[src/rtl/pipe_pkg.sv]
// Shared types and constants for the LEGv8 pipeline control blocks.
package pipe_pkg;

  localparam int unsigned REG_IDX_W  = 5;
  localparam int unsigned WAIT_CNT_W = 16;

  localparam logic [REG_IDX_W-1:0] XZR_IDX = 5'd31;

  typedef enum logic [0:0] {
    RUN  = 1'b0,
    WAIT = 1'b1
  } state_t;

endpackage

[src/rtl/sat_counter.sv]
// Up-counter that holds at all-ones instead of wrapping.
module sat_counter #(
  parameter int unsigned W = 32
) (
  input  logic         clock,
  input  logic         reset_n,
  input  logic         inc,
  input  logic         clear,
  output logic [W-1:0] count
);

  always_ff @(posedge clock or negedge reset_n) begin
    if (!reset_n) begin
      count <= '0;
    end else if (clear) begin
      count <= '0;
    end else if (inc && (count != '1)) begin
      count <= count + W'(1);
    end
  end

endmodule

[src/rtl/pipeline_hazard_ctrl.sv]
// Stall/flush sequencer for the five-stage LEGv8 pipeline: load-use stalls,
// MEM-resolved branch flushes, memory-wait freeze, timeout flag and statistics.
module pipeline_hazard_ctrl
  import pipe_pkg::*;
#(
  parameter int unsigned CNT_W       = 32,
  parameter int unsigned MEM_TIMEOUT = 255
) (
  input  logic                 clock,
  input  logic                 reset_n,
  input  logic [REG_IDX_W-1:0] id_rn,
  input  logic [REG_IDX_W-1:0] id_rm,
  input  logic                 id_uses_rn,
  input  logic                 id_uses_rm,
  input  logic                 ex_memread,
  input  logic [REG_IDX_W-1:0] ex_rd,
  input  logic                 mem_branch_taken,
  input  logic                 dmem_req,
  input  logic                 dmem_ready,
  output logic                 pc_write,
  output logic                 ifid_write,
  output logic                 idex_write,
  output logic                 exmem_write,
  output logic                 memwb_write,
  output logic                 idex_bubble,
  output logic                 ifid_flush,
  output logic                 exmem_flush,
  output logic                 mem_wait,
  output logic                 mem_err,
  output logic [CNT_W-1:0]     stall_cnt,
  output logic [CNT_W-1:0]     flush_cnt
);

  state_t                  state;
  state_t                  state_nxt;
  logic                    hazard;
  logic                    freeze;
  logic                    stall_inc;
  logic                    flush_inc;
  logic [WAIT_CNT_W-1:0]   wait_cnt;

  // XZR reads as zero, so a load targeting it can never feed a consumer.
  assign hazard = ex_memread && (ex_rd != XZR_IDX) &&
                  ((id_uses_rn && (id_rn == ex_rd)) ||
                   (id_uses_rm && (id_rm == ex_rd)));
  assign freeze = dmem_req && !dmem_ready;

  always_ff @(posedge clock or negedge reset_n) begin
    if (!reset_n) begin
      state <= RUN;
    end else begin
      state <= state_nxt;
    end
  end

  always_comb begin
    state_nxt = RUN;
    if (freeze) begin
      state_nxt = WAIT;
    end
  end

  // Priority: reset > freeze > branch > load-use hazard > normal.
  always_comb begin
    pc_write    = 1'b1;
    ifid_write  = 1'b1;
    idex_write  = 1'b1;
    exmem_write = 1'b1;
    memwb_write = 1'b1;
    ifid_flush  = 1'b0;
    idex_bubble = 1'b0;
    exmem_flush = 1'b0;
    mem_wait    = 1'b0;
    if (!reset_n) begin
      pc_write    = 1'b0;
      ifid_write  = 1'b0;
      idex_write  = 1'b0;
      exmem_write = 1'b0;
      memwb_write = 1'b0;
      ifid_flush  = 1'b1;
      idex_bubble = 1'b1;
      exmem_flush = 1'b1;
    end else if (freeze) begin
      pc_write    = 1'b0;
      ifid_write  = 1'b0;
      idex_write  = 1'b0;
      exmem_write = 1'b0;
      memwb_write = 1'b0;
      mem_wait    = 1'b1;
    end else if (mem_branch_taken) begin
      ifid_flush  = 1'b1;
      idex_bubble = 1'b1;
      exmem_flush = 1'b1;
    end else if (hazard) begin
      pc_write    = 1'b0;
      ifid_write  = 1'b0;
      idex_bubble = 1'b1;
    end
  end

  // Timeout tracking; the freeze itself is never broken by the timeout.
  always_ff @(posedge clock or negedge reset_n) begin
    if (!reset_n) begin
      wait_cnt <= '0;
      mem_err  <= 1'b0;
    end else if (state == WAIT) begin
      if (wait_cnt != '1) begin
        wait_cnt <= wait_cnt + WAIT_CNT_W'(1);
      end
      if (wait_cnt == WAIT_CNT_W'(MEM_TIMEOUT)) begin
        mem_err <= 1'b1;
      end
    end else begin
      wait_cnt <= '0;
    end
  end

  assign stall_inc = freeze || (hazard && !mem_branch_taken);
  assign flush_inc = !freeze && mem_branch_taken;

  sat_counter #(.W(CNT_W)) u_stall_cnt (
    .clock   (clock),
    .reset_n (reset_n),
    .inc     (stall_inc),
    .clear   (1'b0),
    .count   (stall_cnt)
  );

  sat_counter #(.W(CNT_W)) u_flush_cnt (
    .clock   (clock),
    .reset_n (reset_n),
    .inc     (flush_inc),
    .clear   (1'b0),
    .count   (flush_cnt)
  );

endmodule

[config.mk]
export PLATFORM = asap7
export DESIGN_NAME = pipeline_hazard_ctrl
export DESIGN_NICKNAME = d
export VERILOG_FILES = /design/src/rtl/pipe_pkg.sv /design/src/rtl/sat_counter.sv /design/src/rtl/pipeline_hazard_ctrl.sv
export SDC_FILE = /design/constraint.sdc
export NUM_CORES = 1
export LEC_CHECK = 0
export BUFFER_PORTS_ARGS = -buffer_cell BUFx2_ASAP7_75t_R
export CAP_MARGIN = 20
export CORE_ASPECT_RATIO = 0.6
export CORE_MARGIN = 3
export CORE_UTILIZATION = 45
export CORNER = BC
export CTS_CLUSTER_DIAMETER = 30
export DETAILED_ROUTE_END_ITERATION = 7
export PLACE_DENSITY = 0.69
export SYNTH_ARGS = -nofsm -noshare
export SYNTH_HDL_FRONTEND = slang
export SYNTH_SLANG_ARGS = --single-unit
[constraint.sdc]
# times in ps, capacitances in fF
create_clock -name clock -period 700 [get_ports clock]
set_input_delay 70 -clock clock [delete_from_list [all_inputs] [get_ports clock]]
set_output_delay 70 -clock clock [all_outputs]
set_load 0.5 [all_outputs]
==> out/results.txt, run 1 <==
cell count of the worst reg-to-reg path - 6
Boundary Pins - 97
Mapped Avg Cell Area - 0.153 sq um
clock sink count - 82
CTS Buffer Depth - 2
Leak - 41.6 nW
H-tree Lvls - 3
switch share - 33.6%
largest net degree at the start of global routing - 59
part of the power in registers - 45.0%
post-DP HPWL - 1200 um
Critical Path RT - 630 ps
# hold bufs at CTS - 0
Mapped Cells - 436
Slew Limit Fails - 0
worst-path cell chain - BUFx2, BUFx3, NAND2x1, BUFx2
Clk pin slew, worst setup/hold paths - 19 ps
worst path buffer plus inverter count - 3
DRC viols - 0
fill count - 745
clock share of power - 29.3%
WP depth - 4
final hold viol count - 0
Synth Warn # - 1
worst min path class - input pin to asynchronous set/reset pin
Top Family by Delay on Critical Path - buffers and inverters
initial cell density of the core - 47.7%
Largest stage delay, worst path - 54 ps
ys flop type - DFFASRHQNx1
first-pass GRT wire length - 2300 um
WL/cell - 2.18 um
row count - 33
share of cells above drive strength 1 - 37.0%
number of global-route vias before repair - 4251
Worst Tran Pin Value - 158 ps
DIE WIDTH - 21.7 um
Final setup violation count - 0
post-synth cell types - 36
Max VDD drop - 1960 uV
gpl congestion - 0.534
critical path endpoint category - output port
via count - 4601
RSZ-0062 raised after global routing - no
gr usage total - 5.29%
critical path peak fanout - 58
maxcap violations - 0
drt initial violations - 114
Area Growth Syn to Fin - 19.8%
mapped cell area - 66.5 sq um
CTS tree - done
most frequent cells in the layout - 96 x BUFx2, 82 x DFFASRHQNx1, 82 x TIEHIx1
n_diodes - 0
minimum clock period - 310 ps
outcome - finished clean
slowest CP cell - BUFx3
DRT Wirelength - 1490 um
commonest non-fill, non-tap cell in the layout - BUFx2
Arr. time, crit path - 240 ps
GRT overflow - 0
cell area power density - 5130 mW/mm^2
Final Cycle Share - 44.3%
NetSw - 0.000137 W
Root Driver - BUFx4
Post CTS Setup Buffer Count - 0
post-route antenna net violation count - 0
Avg Vias per Cell - 6.75
clock skew - 4.11 ps
crit-path most repeated cell - BUFx2
power share of the combinational group - 25.7%
Final nets - 634
synthesized flop and latch total - 82
Cell Int Power - 0.000271 W
Fin Hold WS - 28.1 ps
fmax - 3220 MHz
die area - 334 sq um
Post-CTS Resized - 0
Clock Latency Late Sink - 49 ps
setup TNS - 0 ps
Async SR Flop Fraction - 100%
Core ar. - 140 sq um
Setup crit start kind - input pin
PortBufs - 96
Die Y - 15.4 um
total CTS buffers - 9
Max-slew headroom - 50.7%
First-pass DRT Iterations - 4
kind of critical path - input pin to output port
post-synthesis sequential area ratio - 46.7%
==> cell families after synthesis <==
logic type | after synthesis | synth area share (%)
and+or+nand+nor | 161 | 24.6
buffers and inverters | 92 | 6.88
DFF | 82 | 46.7
xor gates and xnor gates | 56 | 13.6
AOI/OAI and AO/OA | 44 | 8.13
other | 1 | 0.0658
==> synth_stat cells, types with 2 or more instances <==
cell type | instances | share of area [%]
DFFASRHQNx1 | 82 | 47
INVx1 | 78 | 5.1
XNOR2x2 | 47 | 11
OR3x1 | 32 | 4.2
OR4x1 | 25 | 3.8
OAI21x1 | 18 | 3.2
AND2x2 | 17 | 2.2
NOR2x1 | 15 | 2.0
OR2x2 | 13 | 1.7
BUFx2 | 12 | 1.3
AND3x1 | 11 | 1.4
OR5x1 | 10 | 1.8
OR4x2 | 8 | 1.4
OA21x2 | 7 | 1.1
OR3x4 | 7 | 1.4
NAND2x1 | 6 | 0.79
NOR3x1 | 6 | 1.4
AOI21x1 | 5 | 0.88
XNOR2x1 | 5 | 1.3
AND4x1 | 4 | 0.61
AO21x1 | 4 | 0.53
XOR2x2 | 4 | 0.96
OA211x2 | 3 | 0.53
AND5x1 | 2 | 0.35
AO221x1 | 2 | 0.44
BUFx6f | 2 | 0.44
OA31x2 | 2 | 0.66
==> worst register-to-register path, stage delays in order, from the launching register on <==
cell and delay [ps]:
DFFASRHQNx1 52, OR4x1 41, OR4x2 43, OR4x2 38, NAND3x2 49, OR3x4 39, XNOR2x2 21
==> final cells by class <==
class | count | area (sq um) | share of cell area (%)
flip-flops and latches | 82 | 31.1 | 39.0
multi-input cells | 261 | 30.8 | 38.7
repair buffers | 97 | 7.09 | 8.89
tie cells | 82 | 3.59 | 4.50
inverters | 78 | 3.41 | 4.28
well taps | 66 | 1.92 | 2.41
clock buffers | 11 | 1.39 | 1.74
clock inverters | 5 | 0.423 | 0.530
==> routing by layer <==
metal  vias to the layer above  track usage (%)  routed length [um]
M1                        1702                -                   -
M7                           -                0                   0
M5                           0             1.84                  72
M2                        2546             11.2                 558
M4                          78             3.95                 214
M6                           0                0                   0
M3                         275             9.18                 641
==> flip-flops by register name, summed over array words and instances, names as in the netlist <==
name,count
mem_err,1
wait_cnt,16
state,1
u_stall_cnt.count,32
u_flush_cnt.count,32
==> worst paths after layout <==
kind / startpoint / endpoint / slack (ps)
max reg2reg: u_stall_cnt.count[2] / u_stall_cnt.count[5] / 405
max: reset_n / exmem_flush / 390
min in group clock: mem_err / mem_err / 38
min reg2reg: mem_err / mem_err / 38
max in group asynchronous: reset_n / wait_cnt[11] / 565
min: reset_n / u_stall_cnt.count[22] / 28
==> stage by stage <==
step / total power (W) / area, sq um / utilization, % / setup slack [ps] / std cells
final: 0.000409 / 79.7 / 57.1 / 390 / 682
after global routing: 0.000425 / 79.7 / 57.1 / 382 / 682
after CTS: 0.000413 / 79.7 / 57.1 / 392 / 682
after detailed placement: 0.000295 / 77.9 / 55.8 / 393 / 666
after global placement: 0.000294 / 77.9 / 55.8 / 395 / 666
after floorplan: 0.000253 / 70.1 / - / 441 / 517
==> power groups by stage <==
stage / Sequential [W] / Clock, W / Combinational (W)
floorplan: 0.000183 / 0 / 0.0000700
global placement: 0.000187 / 0 / 0.000107
detailed placement: 0.000187 / 0 / 0.000108
CTS: 0.000184 / 0.000122 / 0.000108
global route: 0.000186 / 0.000126 / 0.000113
finish: 0.000184 / 0.000120 / 0.000105
(Power assumes the default switching activity.)
==> run 2: changes to the inputs <==
- clock period: 700 -> 310 ps (I/O delays scaled with it)
==> out/results.txt, run 2 (synthesis gave the netlist of run 1 again) <==
Area Growth Syn to Fin - 20.5% (was 19.8%)
n_diodes - 0 (unchanged)
DIE WIDTH - 21.7 um (unchanged)
final hold viol count - 0 (unchanged)
Core ar. - 140 sq um (unchanged)
CTS tree - done (unchanged)
initial cell density of the core - 47.7% (unchanged)
drt initial violations - 108 (was 114)
Arr. time, crit path - 333 ps (was 240 ps)
Boundary Pins - 97 (unchanged)
setup slack after placement - 21.1 ps (was 393 ps)
Leak - 42.0 nW (was 41.6 nW)
WL M2 - 577 um (was 558 um)
Die Y - 15.4 um (unchanged)
largest net degree at the start of global routing - 41 (was 59)
WL M4 - 195 um (was 214 um)
Final setup violation count - 0 (unchanged)
maxcap violations - 0 (unchanged)
most frequent cells in the layout - 98 x BUFx2, 82 x DFFASRHQNx1, 82 x TIEHIx1 (was 96 x BUFx2, 82 x DFFASRHQNx1, 82 x TIEHIx1)
M3 wire length - 650 um (was 641 um)
Final nets - 639 (was 634)
Worst Tran Pin Value - 108 ps (was 158 ps)
First-pass DRT Iterations - 3 (was 4)
row count - 33 (unchanged)
outcome - finished clean (unchanged)
PortBufs - 96 (unchanged)
commonest non-fill, non-tap cell in the layout - BUFx2 (unchanged)
Post-CTS Resized - 0 (unchanged)
RSZ-0062 raised after global routing - no (unchanged)
grt M4 use - 3.70% (was 3.95%)
Clk pin slew, worst setup/hold paths - 20 ps (was 19 ps)
Final Cycle Share - 95.9%
fill count - 759 (was 745)
die area - 334 sq um (unchanged)
CTS Buffer Depth - 2 (unchanged)
WL/cell - 2.16 um (was 2.18 um)
GRT overflow - 0 (unchanged)
total CTS buffers - 9 (unchanged)
DRT Wirelength - 1480 um (was 1490 um)
Setup crit start kind - flop (was input pin)
Critical Path RT - 346 ps (was 630 ps)
DRC viols - 0 (unchanged)
critical path endpoint category - flop (was output port)
M2 Usage GRT - 11.5% (was 11.2%)
minimum clock period - 297 ps
Fin Hold WS - 0.749 ps (was 28.1 ps)
share of cells above drive strength 1 - 37.3% (was 37.0%)
gpl congestion - 0.534 (about the same)
fmax - 3370 MHz
worst setup margin - 12.9 ps (was 390 ps)
post-route antenna net violation count - 0 (unchanged)
critical path peak fanout - 28 (was 58)
setup TNS - 0 ps (unchanged)
placed insts - 669 (was 666)
busiest grt layer - M2 (unchanged)
clock skew - 3.73 ps (was 4.11 ps)
post-route insts no fill - 685 (was 682)
cell area power density - 11600 mW/mm^2 (was 5130 mW/mm^2)
H-tree Lvls - 3 (unchanged)
clock sink count - 82 (unchanged)
Avg Vias per Cell - 6.69 (was 6.75)
M3 Resource Use GR - 9.38% (was 9.18%)
number of global-route vias before repair - 4126 (was 4251)
Root Driver - BUFx4 (unchanged)
Post CTS Setup Buffer Count - 0 (unchanged)
post-DP HPWL - 1190 um (was 1200 um)
first-pass GRT wire length - 2290 um (was 2300 um)
biggest regs - u_flush_cnt.count x32, u_stall_cnt.count x32, wait_cnt x16 (unchanged)
Slew Limit Fails - 0 (unchanged)
via count - 4585 (was 4601)
Max VDD drop - 4110 uV (was 1960 uV)
Max-slew headroom - 66.4% (was 50.7%)
kind of critical path - flop to flop (was input pin to output port)
worst min path class - input pin to asynchronous set/reset pin (unchanged)
gr usage total - 5.28% (was 5.29%)
Clock Latency Late Sink - 48 ps (was 49 ps)
[run 2: cell count changes in the layout (fill, tap and decap cells not counted)]
cell | previous run | this run
INVx4 | 2 | 0
INVx3 | 2 | 1
BUFx8 | 0 | 2
BUFx3 | 1 | 4
INVx5 | 1 | 0
BUFx2 | 96 | 98
[run 2: layer usage]
layer,part of all wire (%),vias to the layer above
M7,0,-
M6,0,0
M5,3.9,0
M4,13,69
M3,44,257
M2,39,2550
M1,-,1709
[run 2: path summary, 6_finish.rpt]
| path | from | end | slack, ps | cells past startpoint |
|---|---|---|---|---|
| setup / recovery | u_stall_cnt.count[2] | u_stall_cnt.count[23] | 13 | 6 |
| hold / removal | reset_n | u_stall_cnt.count[24] | 0.7 | 2 |
| setup reg to reg | u_stall_cnt.count[2] | u_stall_cnt.count[23] | 13 | 6 |
| hold reg to reg | mem_err | mem_err | 37 | 1 |
| max in group asynchronous | reset_n | mem_err | 216 | 3 |
| min in group clock | dmem_ready | state | 9 | 3 |
[run 2: where the power goes]
group          leakage, nW  internal, W  switching [W]  total [W]
registers             9.19     0.000357      0.0000591   0.000416
logic                 31.4     0.000134       0.000104   0.000238
clock network         1.49     0.000143       0.000132   0.000275
total                 42.0     0.000634       0.000295   0.000929
[run 2: critical path: stages (launching register included)]
cell and delay (ps):
DFFASRHQNx1 52, OR4x1 40, OR4x2 43, OR4x2 37, NAND3x2 47, OR3x4 33, XNOR2x2 21
[run 2: what timing repair did]
action	4_1_cts	5_1_grt
hold buffers	1	1
hold endpoints to repair	10	1
endpoints found under the setup margin	0	0
[run 2: final cells by class]
cell class | count | area [sq um] | share of cell area [%]
Clock buffer | 13 | 1.74 | 2.17
Clock inverter | 1 | 0.0729 | 0.0910
Inverter | 78 | 3.41 | 4.26
Multi-Input combinational cell | 261 | 30.8 | 38.5
Sequential cell | 82 | 31.1 | 38.8
Tap cell | 66 | 1.92 | 2.40
Tie cell | 82 | 3.59 | 4.48
Timing Repair Buffer | 102 | 7.49 | 9.35
[run 2: per-stage QoR]
step / instance area [sq um] / utilization, % / total power [W]
2_1_floorplan: 70.1 / - / 0.000572
3_3_place_gp: 78.2 / 56.0 / 0.000663
3_5_place_dp: 78.2 / 56.0 / 0.000667
4_1_cts: 80.0 / 57.4 / 0.000938
5_1_grt: 80.1 / 57.4 / 0.000965
6_report: 80.1 / 57.4 / 0.000929
==> run 3: changes to the inputs <==
- ABC_AREA: not set -> 1
- PLACE_DENSITY: 0.69 -> 0.68
==> out/results.txt, run 3 <==
DIE WIDTH - 24.1 um (was 21.7 um)
Post CTS Setup Buffer Count - 0 (unchanged)
power share of the combinational group - 45.6% (was 25.7%)
Area contributors post-synth - DFFASRHQNx1 35%, XOR2x2 9.8%, NOR2x1 8.2% (was DFFASRHQNx1 47%, XNOR2x2 11%, INVx1 5.1%)
Clock Latency Late Sink - 50 ps (was 48 ps)
setup TNS - 0 ps (unchanged)
Worst Tran Pin Value - 112 ps (was 108 ps)
Avg Vias per Cell - 6.59 (was 6.69)
FF-to-FF setup slack - 35 ps (was 13 ps)
PortBufs - 96 (unchanged)
Mapped Cells - 649 (was 436)
Root Driver - BUFx4 (unchanged)
Cell Int Power - 0.000822 W (was 0.000634 W)
Leak - 55.8 nW (was 42.0 nW)
Die Y - 16.9 um (was 15.4 um)
crit path launch - u_stall_cnt.count[0] (was u_stall_cnt.count[2])
number of global-route vias before repair - 5622 (was 4126)
clock share of power - 18.3% (was 29.6%)
H-tree Lvls - 3 (unchanged)
multi-input logic area - 49.6 sq um (was 30.8 sq um)
fill count - 1008 (was 759)
die area - 407 sq um (was 334 sq um)
Core ar. - 190 sq um (was 140 sq um)
minimum clock period - 275 ps (was 297 ps)
Reg area - 31.1 sq um (unchanged)
GRT overflow - 0 (unchanged)
mapped cell area - 88.6 sq um (was 66.5 sq um)
NetSw - 0.000561 W (was 0.000295 W)
Area Growth Syn to Fin - 14.7% (was 20.5%)
Critical Path RT - 355 ps (was 346 ps)
ys flop type - DFFASRHQNx1 (unchanged)
post-synthesis sequential area ratio - 35.1% (was 46.7%)
final hold viol count - 0 (unchanged)
CTS Buffer Depth - 2 (unchanged)
Arr. time, crit path - 320 ps (was 333 ps)
fmax - 3630 MHz (was 3370 MHz)
drt initial violations - 125 (was 108)
DRC viols - 0 (unchanged)
biggest regs - u_flush_cnt.count x32, u_stall_cnt.count x32, wait_cnt x16 (unchanged)
Clk pin slew, worst setup/hold paths - 20 ps (about the same)
RSZ-0062 raised after global routing - no (unchanged)
clock sink count - 82 (unchanged)
largest net degree at the start of global routing - 46 (was 41)
Final setup violation count - 0 (unchanged)
# hold bufs at CTS - 2 (was 1)
Max VDD drop - 4730 uV (was 4110 uV)
Mapped Avg Cell Area - 0.136 sq um (was 0.153 sq um)
critical path peak fanout - 22 (was 28)
CTS tree - done (unchanged)
synthesized flop and latch total - 82 (unchanged)
count leader, synth - INVx1 (was DFFASRHQNx1)
maxcap violations - 0 (unchanged)
outcome - finished clean (unchanged)
initial cell density of the core - 46.6% (was 47.7%)
via count - 5994 (was 4585)
post-DP HPWL - 1600 um (was 1190 um)
reg2reg start - u_stall_cnt.count[0] (was u_stall_cnt.count[2])
cell taking the most area after synthesis - DFFASRHQNx1 (unchanged)
part of the power in registers - 36.0% (was 44.7%)
gr usage total - 5.81% (was 5.28%)
Setup crit start kind - flop (unchanged)
Final Cycle Share - 88.8% (was 95.9%)
WL/cell - 2.14 um (was 2.16 um)
Async SR Flop Fraction - 100% (unchanged)
critical path endpoint category - flop (unchanged)
Slew Limit Fails - 0 (unchanged)
cell area power density - 13600 mW/mm^2 (was 11600 mW/mm^2)
total CTS buffers - 9 (unchanged)
kind of critical path - flop to flop (unchanged)
switch share - 40.6% (was 31.7%)
first-pass GRT wire length - 3020 um (was 2290 um)
Post-CTS Resized - 0 (unchanged)
most frequent cells in the layout - 99 x INVx1, 98 x BUFx2, 83 x NOR2x1 (was 98 x BUFx2, 82 x DFFASRHQNx1, 82 x TIEHIx1)
row count - 39 (was 33)
worst min path class - input pin to asynchronous set/reset pin (unchanged)
Max-slew headroom - 65.1% (was 66.4%)
post-route antenna net violation count - 0 (unchanged)
share of cells above drive strength 1 - 32.5% (was 37.3%)
Synth Warn # - 1 (unchanged)
First-pass DRT Iterations - 3 (unchanged)
post-layout util - 53.5% (was 57.4%)
commonest cells in the netlist - 99 x INVx1, 83 x NOR2x1, 82 x DFFASRHQNx1 (was 82 x DFFASRHQNx1, 78 x INVx1, 47 x XNOR2x2)
Final nets - 852 (was 639)
post-synth cell types - 30 (was 36)
n_diodes - 0 (unchanged)
gpl congestion - 0.534 (about the same)
Boundary Pins - 97 (unchanged)
DRT Wirelength - 1950 um (was 1480 um)
commonest non-fill, non-tap cell in the layout - INVx1 (was BUFx2)
clock skew - 3.64 ps (was 3.73 ps)
Yosys top cell area share - 35.1% (was 46.7%)
[run 3: cell count changes after synthesis, sizes merged, moves of 14 or more]
cell and delta:
AO21 +16, NOR3 +17, OR4 -32, XOR2 +50, OR2 -14, AOI21 +40, INV +36, NAND2 +53
OR3 -40, XNOR2 -46, NOR2 +95, AND3 +20
[run 3: metrics by stage]
step / instance area [sq um] / setup slack [ps] / hold slack (ps) / instances / power (W)
4_1_cts: 102 / 40.6 / 1.42 / 910 / 0.00140
6_report: 102 / 34.7 / 1.30 / 910 / 0.00138
5_1_grt: 102 / 29.5 / 0.118 / 910 / 0.00144
3_5_place_dp: 99.9 / 43.2 / 39.3 / 894 / 0.00115
2_1_floorplan: 92.1 / 59.8 / 14.1 / 730 / 0.000996
3_3_place_gp: 99.9 / 48.3 / 39.4 / 894 / 0.00114
[run 3: area by class of cell]
type	count	share of cell area, %
Clock buffer	12	1.42
Clock inverter	2	0.144
Inverter	114	5.22
Multi-Input combinational cell	432	48.8
Sequential cell	82	30.6
Tap cell	78	2.24
Tie cell	82	3.53
Timing Repair Buffer	108	8.07
[run 3: final timing paths]
path	endpoint	depth (start not counted)
max in group asynchronous	wait_cnt[8]	3
min in group clock	state	3
worst min register to register	u_flush_cnt.count[7]	1
worst min-delay path	u_flush_cnt.count[22]	2
worst max register to register	u_stall_cnt.count[5]	10
worst max-delay path	u_stall_cnt.count[5]	10
[run 3: kinds of logic after synthesis]
family / share of synthesized area, %
AO/OA/AOI/OAI: 11.7
AND/OR/NAND/NOR: 33.4
other: 0.0494
flip-flops: 35.1
buffers and inverters: 8.92
XOR/XNOR: 10.9
[run 3: worst max-delay path, cell delays in order, from the launching register on]
cell and delay (ps):
DFFASRHQNx1 58, NOR2x2 23, NAND3x2 18, NOR2x2 18, NAND2x2 19, NOR2x2 19, NAND2x2 15, NOR2x2 22
BUFx6f 29, NOR3x1 22, NOR2x2 9
[run 3: per-layer routing]
layer	vias up	global-route usage, %	wire (um)
M1	2273	-	-
M5	0	1.32	63
M4	74	3.51	265
M6	0	0	0
M2	3304	12.7	729
M7	-	0	0
M3	343	10.9	887
[run 3: power by group through the flow]
stage / clock [W] / sequential, W / combinational [W]
CTS: 0.000258 / 0.000499 / 0.000641
detailed placement: 0 / 0.000508 / 0.000639
finish: 0.000254 / 0.000498 / 0.000631
global placement: 0 / 0.000506 / 0.000631
global route: 0.000269 / 0.000504 / 0.000667
floorplan: 0 / 0.000498 / 0.000498
